### src/rtl/spi_master.sv
// SPI frame master: 7-bit address, R/W bit, 8 data bits, MSB first; start/busy/done host side.
// Define SPI_MASTER_VERIFY_EN to follow every write with an automatic read-back and verify_err flag.
module spi_master #(
  parameter int CLK_DIV = 4,
  parameter int ADDR_W  = 7,
  parameter int DATA_W  = 8
) (
  input  logic              clk,
  input  logic              reset,
  input  logic              start,
  input  logic              rw,
  input  logic [ADDR_W-1:0] addr,
  input  logic [DATA_W-1:0] wdata,
  output logic              busy,
  output logic              done,
  output logic [DATA_W-1:0] rdata,
  output logic              sclk_pin,
  output logic              cs_pin,
  output logic              mosi_pin,
  input  logic              miso_pin
`ifdef SPI_MASTER_VERIFY_EN
  ,
  output logic              verify_err
`endif
);

  localparam int FRAME_W = ADDR_W + 1 + DATA_W;
  localparam int CNT_W   = (CLK_DIV > 2) ? $clog2(CLK_DIV) : 1;
  localparam logic [CNT_W-1:0] CNT_LAST = CNT_W'(CLK_DIV - 1);
  localparam logic [4:0] BIT_LAST   = 5'(FRAME_W - 1);
  localparam logic [4:0] DATA_FIRST = 5'(ADDR_W + 1);

  if (CLK_DIV < 2) begin : g_bad_div
    $error("spi_master: CLK_DIV must be at least 2");
  end

  typedef enum logic [2:0] {IDLE, SETUP, LOW, HIGH, TAIL, GAP} state_t;

  state_t               state;
  logic [CNT_W-1:0]     cnt;
  logic [4:0]           bit_idx;
  logic [FRAME_W-1:0]   frame_q;
  logic [DATA_W-1:0]    rx;
  logic                 rw_q;
  logic                 cnt_last;

`ifdef SPI_MASTER_VERIFY_EN
  logic [ADDR_W-1:0]    addr_q;
  logic [DATA_W-1:0]    wdata_q;
  logic                 vfy_q;
`endif

  assign cnt_last = (cnt == CNT_LAST);

  // Read frames send zeros in the data phase.
  function automatic logic [FRAME_W-1:0] build_frame(input logic rd,
                                                     input logic [ADDR_W-1:0] a,
                                                     input logic [DATA_W-1:0] d);
    return {a, rd, rd ? {DATA_W{1'b0}} : d};
  endfunction

  always_ff @(posedge clk) begin
    if (reset) begin
      state    <= IDLE;
      cnt      <= '0;
      bit_idx  <= '0;
      frame_q  <= '0;
      rx       <= '0;
      rw_q     <= 1'b0;
      cs_pin   <= 1'b1;
      sclk_pin <= 1'b0;
      mosi_pin <= 1'b0;
      busy     <= 1'b0;
      done     <= 1'b0;
      rdata    <= '0;
`ifdef SPI_MASTER_VERIFY_EN
      addr_q     <= '0;
      wdata_q    <= '0;
      vfy_q      <= 1'b0;
      verify_err <= 1'b0;
`endif
    end else begin
      done <= 1'b0;
      case (state)
        IDLE: begin
          if (start) begin
            rw_q     <= rw;
            frame_q  <= build_frame(rw, addr, wdata);
            mosi_pin <= addr[ADDR_W-1];
            cs_pin   <= 1'b0;
            busy     <= 1'b1;
            cnt      <= '0;
            state    <= SETUP;
`ifdef SPI_MASTER_VERIFY_EN
            addr_q     <= addr;
            wdata_q    <= wdata;
            vfy_q      <= 1'b0;
            verify_err <= 1'b0;
`endif
          end
        end
        SETUP: begin
          if (cnt_last) begin
            cnt     <= '0;
            bit_idx <= '0;
            state   <= LOW;
          end else begin
            cnt <= cnt + 1'b1;
          end
        end
        LOW: begin
          if (cnt_last) begin
            cnt      <= '0;
            sclk_pin <= 1'b1;
            state    <= HIGH;
            // miso is captured on the same edge that raises sclk.
            if (rw_q && bit_idx >= DATA_FIRST) begin
              rx <= {rx[DATA_W-2:0], miso_pin};
            end
          end else begin
            cnt <= cnt + 1'b1;
          end
        end
        HIGH: begin
          if (cnt_last) begin
            cnt      <= '0;
            sclk_pin <= 1'b0;
            if (bit_idx == BIT_LAST) begin
              mosi_pin <= 1'b0;
              state    <= TAIL;
            end else begin
              bit_idx  <= bit_idx + 1'b1;
              mosi_pin <= frame_q[FRAME_W-2];
              frame_q  <= {frame_q[FRAME_W-2:0], 1'b0};
              state    <= LOW;
            end
          end else begin
            cnt <= cnt + 1'b1;
          end
        end
        TAIL: begin
          if (cnt_last) begin
            cnt    <= '0;
            cs_pin <= 1'b1;
            state  <= GAP;
`ifdef SPI_MASTER_VERIFY_EN
            // The write half of a verified write completes silently.
            if (rw_q) begin
              done  <= 1'b1;
              rdata <= rx;
              if (vfy_q) begin
                verify_err <= (rx != wdata_q);
              end
            end
`else
            done <= 1'b1;
            if (rw_q) begin
              rdata <= rx;
            end
`endif
          end else begin
            cnt <= cnt + 1'b1;
          end
        end
        GAP: begin
          if (cnt_last) begin
            cnt <= '0;
`ifdef SPI_MASTER_VERIFY_EN
            if (!rw_q) begin
              rw_q     <= 1'b1;
              vfy_q    <= 1'b1;
              frame_q  <= build_frame(1'b1, addr_q, wdata_q);
              mosi_pin <= addr_q[ADDR_W-1];
              cs_pin   <= 1'b0;
              state    <= SETUP;
            end else begin
              busy  <= 1'b0;
              state <= IDLE;
            end
`else
            busy  <= 1'b0;
            state <= IDLE;
`endif
          end else begin
            cnt <= cnt + 1'b1;
          end
        end
        default: state <= IDLE;
      endcase
    end
  end

endmodule

### config.mk
export PLATFORM = ihp-sg13g2
export DESIGN_NAME = spi_master
export DESIGN_NICKNAME = d
export VERILOG_FILES = /design/src/rtl/spi_master.sv
export SDC_FILE = /design/constraint.sdc
export NUM_CORES = 1
export LEC_CHECK = 0
export ABC_CLOCK_PERIOD_IN_PS = 1300
export BUFFER_PORTS_ARGS = -buffer_cell sg13g2_buf_4
export CORE_MARGIN = 20
export CORE_UTILIZATION = 25
export DETAILED_ROUTE_END_ITERATION = 8
export PLACE_DENSITY = 0.45
export SYNTH_ARGS = -nofsm -noshare
export SYNTH_HDL_FRONTEND = slang
export SYNTH_SLANG_ARGS = --single-unit
### constraint.sdc
create_clock -name clk -period 1.3 [get_ports clk]
set_clock_uncertainty 0.15 [all_clocks]
set_input_delay 0 -clock clk [delete_from_list [all_inputs] [get_ports clk]]
set_output_delay 0 -clock clk [all_outputs]
set_load 0.05 [all_outputs]
==> results.ini, run 1 <==
[worst_hold_path]
min_from = rdata[1]
timing.hold.worst_path_depth = 2
timing.hold.worst_endpoint = rdata[1]
type_of_the_worst_min_delay_path = flop to flop

[die]
die-height_um = 176.4
design.die.area_sq_um = 31130
die_extent_in_x_um = 176.4
rows = 35
tap_cells = 0
core-area_sq_um = 17970
io_pins = 33
initial_utilization_pct = 25.90

[cells_and_area]
area_delta_synth_final_pct = 29.51
layout.filler_cells = 1230
design.final.nets = 435
final_layout_size_suffix_gt1_share_pct = 16.18
final_cell_area_sq_um = 6027
fin_util_pct = 33.54
antenna-diode-count = 0

[global_routing]
grt_max_degree = 9
number_of_antenna_violations_at_the_first_check_in_global_routing = 0
gr-usage-metal2_pct = 10.25
via_count_of_the_first_global_routing_pass = 2391
metal3_usage_pct = 6.751
grt_pass1_wl_um = 14670
grt_overflow = 0
globalRouteTotalUtil_pct = 4.150
metal4_usage_pct = 0
most_crowded_layer_gr = Metal2

[pwr]
p_int_w = 0.002394
seq_power_share_pct = 70.2
vdd.ir_drop.worst_uv = 7316
switching_power_as_a_share_of_total_power_pct = 16.37
comb_power_share_pct = 9.0
total_power_w = 0.002864
power.density_cell_area_nw_per_um2 = 475.1
p_leak_nw = 764.9
switching_power_of_the_nets_w = 0.0004689
fraction_of_power_consumed_by_the_clock_network_pct = 20.7

[route]
wl_per_cell_um = 21.85
wl_metal4_um = 93
route.antenna.remaining_nets = 0
viasPerCell = 5.324
num_vias = 2204
routed_wirelength_um = 9045
drt_iter0_markers = 63
detail_route.wirelength.metal2_um = 4970
drt-pass1-iter-count = 4
drc_violations = 0
metal3_wirelength_um = 3981

[worst_setup_path]
critical-path-slowest-cell = sg13g2_dfrbpq_1
r2r-end = frame_q[3]
rr_startpoint = state[0]
critical_path_capture_point_type = flop
cp-start-kind = flop
timing.critical_path.cells = nand3b_1 -> buf_1 -> nor2_2 -> a22oi_1 -> buf_2 -> buf_8 -> mux2_2
timing.setup.critical_path_class = flop to flop
critical_path_peak_fanout = 8
r2r_setup_slk_ps = 70
reg2reg_depth = 7
timing.critical_path.arrival_ps = 1200
max_stage_delay_ps = 230
cp_data_required_time_ps = 1270

[synthesis]
yosys_register_bits = 47
post_synth_num_cell_types = 31
dominantRegCellSynth = sg13g2_dfrbpq_1
avgSynthCellArea_sq_um = 16.27
yosysWarningCount = 1
postSynthCellCount = 286
yosys-top-cells-area = sg13g2_dfrbpq_1, sg13g2_a21oi_1, sg13g2_nand2_1, sg13g2_nand3_1, sg13g2_mux2_1
synth_top_cell_area_share_pct = 49.47
synth_top_cell_by_area = sg13g2_dfrbpq_1
synth.yosys.seq_area_share_pct = 49.47
post_synth_instance_area_sq_um = 4654

[timing]
maxSlewViolCount = 0
tns_ps = 0
final_min_period_over_clock_period_pct = 94.54
timing_hold_violations_final = 0
transition_time_at_the_pin_with_the_least_slew_margin_ps = 172.6
pins_over_their_fanout_limit = 0
setup_viol = 0
fmax_mhz = 813.6
timing.final.crit_period_ps = 1229
rsz0062_at_grt = no
max_slew_margin_pct = 93.12

[cts]
cts_tree = done
clkTransAtPathRegs_ps = 50
cts_buffer_depth = 2
numCtsBuffers = 9
insertion_delay_ps = 230
cts_root_buffer = sg13g2_buf_4
tritoncts_num_sinks = 47
cts.htree.levels = 3

[placed_design]
place_congestion = 0.4787
detailed_place_hpwl_um = 6814
dpl_cell_area_sq_um = 5510
placement.io_buffers = 32

[run_status]
outcome = complete, no violations

[flow_run]
max_cap_violations = 0

[flip-flops by register name (all words and copies together) (netlist names)]
signal	flops
state	3
done	1
cs_pin	1
rx	8
cnt	2
bit_idx	5
rdata	8
rw_q	1
sclk_pin	1
mosi_pin	1
busy	1
frame_q	15
[cell usage in the layout, fill, tap and decap left out, types with 2 or more instances in the layout]
cell type             instances
sg13g2_buf_4                 44
sg13g2_and2_1                 4
sg13g2_a22oi_1                3
sg13g2_inv_1                  9
sg13g2_a21o_1                 2
sg13g2_dfrbpq_2               2
sg13g2_nor2b_1               16
sg13g2_nor2_1                11
sg13g2_nand2_2                2
sg13g2_a21oi_1               39
sg13g2_nand3b_1               2
sg13g2_nor2_2                 2
sg13g2_tiehi                 47
sg13g2_buf_1                 34
sg13g2_mux2_2                 5
sg13g2_buf_8                  2
sg13g2_a221oi_1               3
sg13g2_and4_1                 3
sg13g2_nor4_1                 3
sg13g2_dlygate4sd3_1         19
sg13g2_mux2_1                11
sg13g2_nand3_1               26
sg13g2_nor3_1                 5
sg13g2_nand4_1                3
sg13g2_buf_2                  7
sg13g2_o21ai_1                9
sg13g2_dfrbpq_1              45
sg13g2_nand2b_1              10
sg13g2_and3_1                 3
sg13g2_nor2b_2                2
sg13g2_nand2_1               39
[metrics by stage]
stage	worst slack, ps	hold WS, ps	instances
global route	3.450	159.1	414
CTS	20.49	153.0	411
global placement	38.03	26.49	382
finish	70.94	149.5	414
detailed placement	51.22	30.12	382
floorplan	116.6	-44.24	332
[per-layer routing]
metal   vias up  part of all wire, %
Metal3       16                   44
Metal2      962                   55
Metal1     1226                    -
Metal5        -                    0
Metal4        0                  1.0
[worst max-delay path: cells and delay by family (launching register included)]
family	cells	cell delay (ps)
AOI/OAI and AO/OA	1	100
buffers and inverters	3	300
DFF	1	230
muxes	1	140
and+or+nand+nor	2	180
[cells in the mapped netlist (all sizes together) (3+ instances only)]
cell    instances
a21oi          39
a221oi          3
a22oi           3
and2            4
and3            3
and4            3
buf            25
dfrbpq         47
inv             8
mux2           16
nand2          41
nand2b         10
nand3          26
nand4           3
nor2           13
nor2b          18
nor3            5
nor4            4
o21ai           9
[worst max path at each step]
stage,slack (ps),from,endpoint,depth (start not counted)
floorplan,120,bit_idx[0],frame_q[4],7
global placement,40,state[0],bit_idx[2],5
detailed placement,50,state[0],bit_idx[2],5
CTS,20,state[0],bit_idx[2],5
global route,3,state[0],frame_q[2],7
finish,70,state[0],frame_q[3],7
[repair_timing]
action                                  CTS  global route
hold buffers                             19             0
endpoints found under the setup margin    0            24
gates resized for setup                   0            11
setup buffers                             0             3
hold endpoints to repair                 28             0
[power by group through the flow]
stage,registers (W),logic (W),clock network [W]
3_5_place_dp,0.00204,0.000214,0
3_3_place_gp,0.00204,0.000214,0
4_1_cts,0.00201,0.000251,0.000630
5_1_grt,0.00201,0.000283,0.000678
2_1_floorplan,0.00205,0.000135,0
6_report,0.00201,0.000259,0.000593
[kinds of logic (layout without fill, tap and decap cells)]
family                 after synthesis  after routing  synth area share [%]
and+or+nand+nor                    133            133                 25.15
AOI/OAI and AO/OA                   56             56                 11.54
DFF                                 47             47                 49.47
buffers and inverters               33            115                 7.252
muxes                               16             16                 6.433
other                                1             47                0.1559
[final cells by class]
cell class / instances / area [sq um] / share of cell area, %
Clock buffer: 9 / 130.6 / 2.167
Clock inverter: 1 / 5.443 / 0.09031
Inverter: 8 / 43.55 / 0.7225
Multi-Input combinational cell: 205 / 2025 / 33.59
Sequential cell: 47 / 2306 / 38.26
Tie cell: 47 / 341.1 / 5.659
Timing Repair Buffer: 97 / 1176 / 19.51
Note: power is estimated with default switching activity, not from simulation.
==> inputs of run 2 (changes only) <==
- ABC_CLOCK_PERIOD_IN_PS: 1300 -> 1500
- CORE_UTILIZATION: 25 -> 35
- PLACE_DENSITY: 0.45 -> 0.57
- clock period: 1.3 -> 1.5 ns (I/O delays scaled with it)
==> run 2 against run 1 <==
Against the previous run: die area decreased by 23%; worst setup slack improved by 23 ps; largest power group unchanged; wire length decreased by 5.5%; cell count decreased by 3.4%; combinational power decreased by 19%; non-clock buffer count decreased by 14; first-iteration DRC count increased by 44%.
==> results.ini, run 2 (synthesis results as in run 1) <==
[run_status]
outcome = complete, no violations

[timing]
final_min_period_over_clock_period_pct = 93.75  ; -0.79 points
pins_over_their_fanout_limit = 0  ; unchanged
worst_hold_slack_ps = 154.9  ; +5.480 ps
max_slew_margin_pct = 90.60  ; -2.5 points
maxSlewViolCount = 0  ; unchanged
fmax_mhz = 711.1  ; -13%
tns_ps = 0  ; unchanged
rsz0062_at_grt = no
setup_viol = 0  ; unchanged
timing.final.crit_period_ps = 1406  ; +177.3 ps
transition_time_at_the_pin_with_the_least_slew_margin_ps = 235.7  ; +63.03 ps
timing_hold_violations_final = 0  ; unchanged

[route]
drt_iter0_markers = 91  ; +44%
wl_metal4_um = 297  ; +220%
num_vias = 2171  ; -1.5%
metal3_wirelength_um = 3795  ; -4.7%
viasPerCell = 5.428  ; +2.0%
wl_per_cell_um = 21.38  ; -2.1%
route.antenna.remaining_nets = 0  ; unchanged
drt-pass1-iter-count = 4  ; unchanged
detail_route.wirelength.metal2_um = 4459  ; -10%
drc_violations = 0  ; unchanged
routed_wirelength_um = 8552  ; -5.5%

[die]
initial_utilization_pct = 37.01  ; +11 points
core-area_sq_um = 12580  ; -30%
design.die.area_sq_um = 24120  ; -23%
io_pins = 33  ; unchanged
tap_cells = 0  ; unchanged
die-height_um = 155.3  ; -12%
rows = 29  ; -17%
die_extent_in_x_um = 155.3  ; -12%

[cts]
clkTransAtPathRegs_ps = 50  ; about the same
cts_buffer_depth = 2  ; unchanged
numCtsBuffers = 9  ; unchanged
cts.repair_timing.setup_buffer_count = 0  ; unchanged
insertion_delay_ps = 230  ; about the same
cts_tree = done
tritoncts_num_sinks = 47  ; unchanged
cts.htree.levels = 3  ; unchanged
cts_root_buffer = sg13g2_buf_4

[cells_and_area]
reg.largest.list = frame_q (15), rdata (8), rx (8)
layout.area.seq_sq_um = 2302  ; -0.16%
antenna-diode-count = 0  ; unchanged
multi_input_logic_area_sq_um = 2007  ; -0.90%
area_delta_synth_final_pct = 25.54
final_cell_area_sq_um = 5842  ; -3.1%
mostFrequentLayoutCells = sg13g2_dfrbpq_1, sg13g2_tiehi, sg13g2_buf_4
flip_flop_count_of_the_largest_register_all_copies_and_words_added = 15  ; unchanged
largest_register = frame_q
final_layout_size_suffix_gt1_share_pct = 13.25  ; -2.9 points
design.final.nets = 421  ; -3.2%
layout.filler_cells = 758  ; -38%

[worst_setup_path]
reg2reg_depth = 5  ; -2
timing.critical_path.cells = and3_1 -> nand2_2 -> a22oi_1 -> buf_1 -> mux2_2
max_stage_delay_ps = 240  ; about the same
r2r_setup_slk_ps = 90  ; +20 ps
worst_path_dominant_cell_family = simple AND/OR/NAND/NOR gates
cp-start-kind = flop
critical-path-slowest-cell = sg13g2_buf_1
path_buf_inv = 1  ; -2
critical_path_peak_fanout = 8  ; unchanged
timing.setup.critical_path_class = flop to flop
rr_startpoint = bit_idx[0]
critical_path_capture_point_type = flop
timing.critical_path.arrival_ps = 1360  ; +160 ps
r2r-end = frame_q[1]
cp_data_required_time_ps = 1460  ; +190 ps

[global_routing]
grt_pass1_wl_um = 14040  ; -4.3%
via_count_of_the_first_global_routing_pass = 2309  ; -3.4%
grt_overflow = 0  ; unchanged
globalRouteTotalUtil_pct = 5.111  ; +0.96 points
number_of_antenna_violations_at_the_first_check_in_global_routing = 0  ; unchanged
grt_max_degree = 9  ; unchanged

[worst_hold_path]
timing.hold.worst_endpoint = rdata[3]
min_from = rdata[3]
type_of_the_worst_min_delay_path = flop to flop
timing.hold.worst_path_depth = 2  ; unchanged

[flow_run]
max_cap_violations = 0  ; unchanged

[placed_design]
detailed_place_hpwl_um = 6366  ; -6.6%
dpl_cell_area_sq_um = 5396  ; -2.1%
placement.io_buffers = 32  ; unchanged
place_congestion = 0.4853  ; +1.4%

[pwr]
vdd.ir_drop.worst_uv = 6399  ; -13%
power.density_cell_area_nw_per_um2 = 420.6  ; -11%
p_leak_nw = 449.5  ; -41%

run 2: cell type report:
cell class,instances,share of cell area [%]
clock inverter,1,0.09317
sequential,47,39.41
inverter,8,0.7453
clock buffer,9,2.236
multi-input combinational,205,34.35
timing repair buffer,83,17.33
tie,47,5.839
run 2: per-layer routing:
metal	global-route usage (%)	share of wire, %	up-vias
Metal2	13.07	52	920
Metal4	0	3.5	0
Metal5	0	0	-
Metal3	7.985	44	54
Metal1	-	-	1197
run 2: repair_timing:
action | CTS | global route
hold buffers | 19 | 0
endpoints found under the hold margin | 26 | 0
gates resized for setup | 0 | 0
run 2: tightest hold or removal path: cells and delay by family, from the launching register on:
| family | cells | cell delay [ps] |
|---|---|---|
| AO/OA/AOI/OAI | 1 | 50 |
| AND/OR/NAND/NOR | 1 | 40 |
| flip-flops | 1 | 180 |
run 2: power breakdown:
| group | switching (W) | total [W] | internal (W) |
|---|---|---|---|
| Sequential | 0.0000157 | 0.00175 | 0.00173 |
| Clock | 0.000279 | 0.000503 | 0.000223 |
| Combinational | 0.0000965 | 0.000209 | 0.000113 |
run 2: worst max path at each step:
stage          startpoint          to  slack, ps  depth (start not counted)
6_report       bit_idx[0]  frame_q[1]         90                          5
5_1_grt          state[0]  bit_idx[2]          3                          6
4_1_cts        bit_idx[0]  frame_q[1]         90                          5
3_5_place_dp   bit_idx[0]  frame_q[0]        120                          5
3_3_place_gp   bit_idx[0]  frame_q[2]        150                          5
2_1_floorplan  bit_idx[0]  frame_q[4]        320                          7
run 2: per-stage QoR:
stage / cells / power [W] / worst slack, ps / util, %
after floorplan: 332 / 0.001891 / 316.6 / -
after detailed placement: 371 / 0.001946 / 120.3 / 42.91
after global routing: 400 / 0.002542 / 3.124 / 46.46
final: 400 / 0.002458 / 93.69 / 46.46
after CTS: 400 / 0.002478 / 94.73 / 46.46
after global placement: 371 / 0.001944 / 145.9 / 42.91
==> inputs of run 3 (changes only) <==
- CTS_BUF_LIST: not set -> sg13g2_buf_2
- GPL_TIMING_DRIVEN: not set -> 0
- PLACE_DENSITY: 0.57 -> not set
- PLACE_DENSITY_LB_ADDON: not set -> 0.08
==> run 3 against run 2 <==
Against the previous run: critical path depth increased by 4; fmax down 1.8%; total power down 4.0%; final area increased by 3.8%; wire length is 8.7% higher; die area stayed put; sequential share of layout area is 1.3 points lower; clock power down 22%.
==> results.ini, run 3 (synthesis results as in run 1) <==
[timing]
fmax_mhz = 698.4  ; -1.8%
transition_time_at_the_pin_with_the_least_slew_margin_ps = 200.0  ; -35.63 ps
final_min_period_over_clock_period_pct = 95.46  ; +1.7 points
rsz0062_at_grt = no
max_slew_margin_pct = 92.02  ; +1.4 points
pins_over_their_fanout_limit = 0  ; unchanged
worst_hold_slack_ps = 139.6  ; -15.34 ps
timing.final.crit_period_ps = 1432  ; +25.54 ps
timing_hold_violations_final = 0  ; unchanged
maxSlewViolCount = 0  ; unchanged
setup_viol = 0  ; unchanged

[cts]
cts_root_buffer = sg13g2_buf_2
numCtsBuffers = 9  ; unchanged
cts_tree = done
insertion_delay_ps = 270  ; +40 ps
cts_buffer_depth = 2  ; unchanged
cts.htree.levels = 3  ; unchanged
tritoncts_num_sinks = 47  ; unchanged
clkTransAtPathRegs_ps = 90  ; +40 ps

[die]
design.die.area_sq_um = 24120  ; unchanged
core-area_sq_um = 12580  ; unchanged
rows = 29  ; unchanged
initial_utilization_pct = 37.01  ; unchanged
die_extent_in_x_um = 155.3  ; unchanged
tap_cells = 0  ; unchanged
io_pins = 33  ; unchanged
die-height_um = 155.3  ; unchanged

[placed_design]
dp.cells = 379  ; +2.2%
place_congestion = 0.4911  ; +1.2%
dpl_cell_area_sq_um = 5554  ; +2.9%
placement.io_buffers = 31  ; -3.1%
detailed_place_hpwl_um = 7002  ; +10%

[cells_and_area]
fin_util_pct = 48.23  ; +1.8 points
mostFrequentLayoutCell = sg13g2_tiehi
layout.filler_cells = 781  ; +3.0%
mostFrequentLayoutCells = sg13g2_tiehi, sg13g2_dfrbpq_1, sg13g2_nand2_1
fin_cells = 414  ; +3.5%
area_delta_synth_final_pct = 30.33
antenna-diode-count = 0  ; unchanged
largest_register = frame_q
flip_flop_count_of_the_largest_register_all_copies_and_words_added = 15  ; unchanged
design.final.nets = 435  ; +3.3%
final_cell_area_sq_um = 6066  ; +3.8%
final_layout_size_suffix_gt1_share_pct = 17.63  ; +4.4 points
reg.largest.list = frame_q (15), rdata (8), rx (8)

[worst_setup_path]
cp-start-kind = flop
cp-startpoint = state[1]
critical_path_capture_point_type = flop
timing.setup.critical_path_class = flop to flop
critical_path_peak_fanout = 8  ; unchanged
timing.critical_path.arrival_ps = 1430  ; +70 ps
rr_startpoint = state[1]
cp_data_required_time_ps = 1500  ; +40 ps

[pwr]
switching_power_of_the_nets_w = 0.0003875  ; -0.98%
seq_power_share_pct = 73.5  ; +2.5 points
p_leak_nw = 434.0  ; -3.4%
total_power_w = 0.002360  ; -4.0%
p_int_w = 0.001972  ; -4.5%
vdd.ir_drop.worst_uv = 4760  ; -26%
power.density_cell_area_nw_per_um2 = 389.1  ; -7.5%
comb_power_share_pct = 10.0  ; +1.5 points
fraction_of_power_consumed_by_the_clock_network_pct = 16.5  ; -4.0 points
switching_power_as_a_share_of_total_power_pct = 16.42  ; +0.49 points

[worst_hold_path]
type_of_the_worst_min_delay_path = input pin to flop
min_from = miso_pin

[global_routing]
via_count_of_the_first_global_routing_pass = 2426  ; +5.1%
grt_max_degree = 9  ; unchanged
grt_overflow = 0  ; unchanged
number_of_antenna_violations_at_the_first_check_in_global_routing = 0  ; unchanged
globalRouteTotalUtil_pct = 5.327  ; +0.22 points
grt_pass1_wl_um = 14460  ; +3.0%

[route]
detail_route.wirelength.metal2_um = 4766  ; +6.9%
viasPerCell = 5.428  ; about the same
drt-pass1-iter-count = 4  ; unchanged
drc_violations = 0  ; unchanged
metal3_wirelength_um = 4390  ; +16%
drt_iter0_markers = 85  ; -6.6%
wl_metal4_um = 138  ; -54%
routed_wirelength_um = 9294  ; +8.7%
route.antenna.remaining_nets = 0  ; unchanged
num_vias = 2247  ; +3.5%
wl_per_cell_um = 22.45  ; +5.0%

[flow_run]
max_cap_violations = 0  ; unchanged

[run_status]
outcome = complete, no violations

run 3: layer usage:
layer	vias up	track usage (%)	share of wire, %
Metal1	1217	-	-
Metal5	-	0	0
Metal3	31	9.299	47
Metal2	999	12.34	51
Metal4	0	0	1.5
run 3: final cells by class:
cell class	instances	area [sq um]	share of cell area, %
Sequential cell	47	2310	38.08
Multi-Input combinational cell	205	2018	33.26
Timing Repair Buffer	72	948.9	15.64
Tie cell	47	341.1	5.624
Buffer	25	317.5	5.235
Clock buffer	9	81.65	1.346
Inverter	8	43.55	0.7179
Clock inverter	1	5.443	0.08974
run 3: timing repair:
item	in CTS	in global routing
endpoints found under the hold margin	26	0
resized for setup	9	9
endpoints found under the setup margin	15	16
pin swaps	1	2
setup buffers	1	5
hold buffers	19	0
run 3: final timing paths:
kind | to | slack, ps | cells past startpoint
min reg2reg | rdata[7] | 160 | 2
max | frame_q[8] | 70 | 9
max reg2reg | frame_q[8] | 70 | 9
min | rx[0] | 140 | 4
run 3: power by group through the flow:
stage / Combinational, W / Clock, W / Sequential, W
2_1_floorplan: 0.000117 / 0 / 0.00177
3_3_place_gp: 0.000189 / 0 / 0.00177
3_5_place_dp: 0.000195 / 0 / 0.00177
4_1_cts: 0.000229 / 0.000419 / 0.00173
5_1_grt: 0.000256 / 0.000458 / 0.00173
6_report: 0.000236 / 0.000390 / 0.00173
run 3: through the flow:
stage	setup TNS [ps]	setup WS, ps
finish	0	68.15
global route	0	16.71
CTS	0	14.30
detailed placement	-2148	-164.1
global placement	0	99.37
floorplan	0	316.6
run 3: critical path: stages, from the launching register on:
cell and delay [ps]:
sg13g2_dfrbpq_2 230, sg13g2_buf_8 80, sg13g2_buf_2 120, sg13g2_nor2_2 70, sg13g2_and2_1 90, sg13g2_a22oi_1 110, sg13g2_buf_8 120, sg13g2_buf_16 70
sg13g2_buf_4 120, sg13g2_mux2_1 170
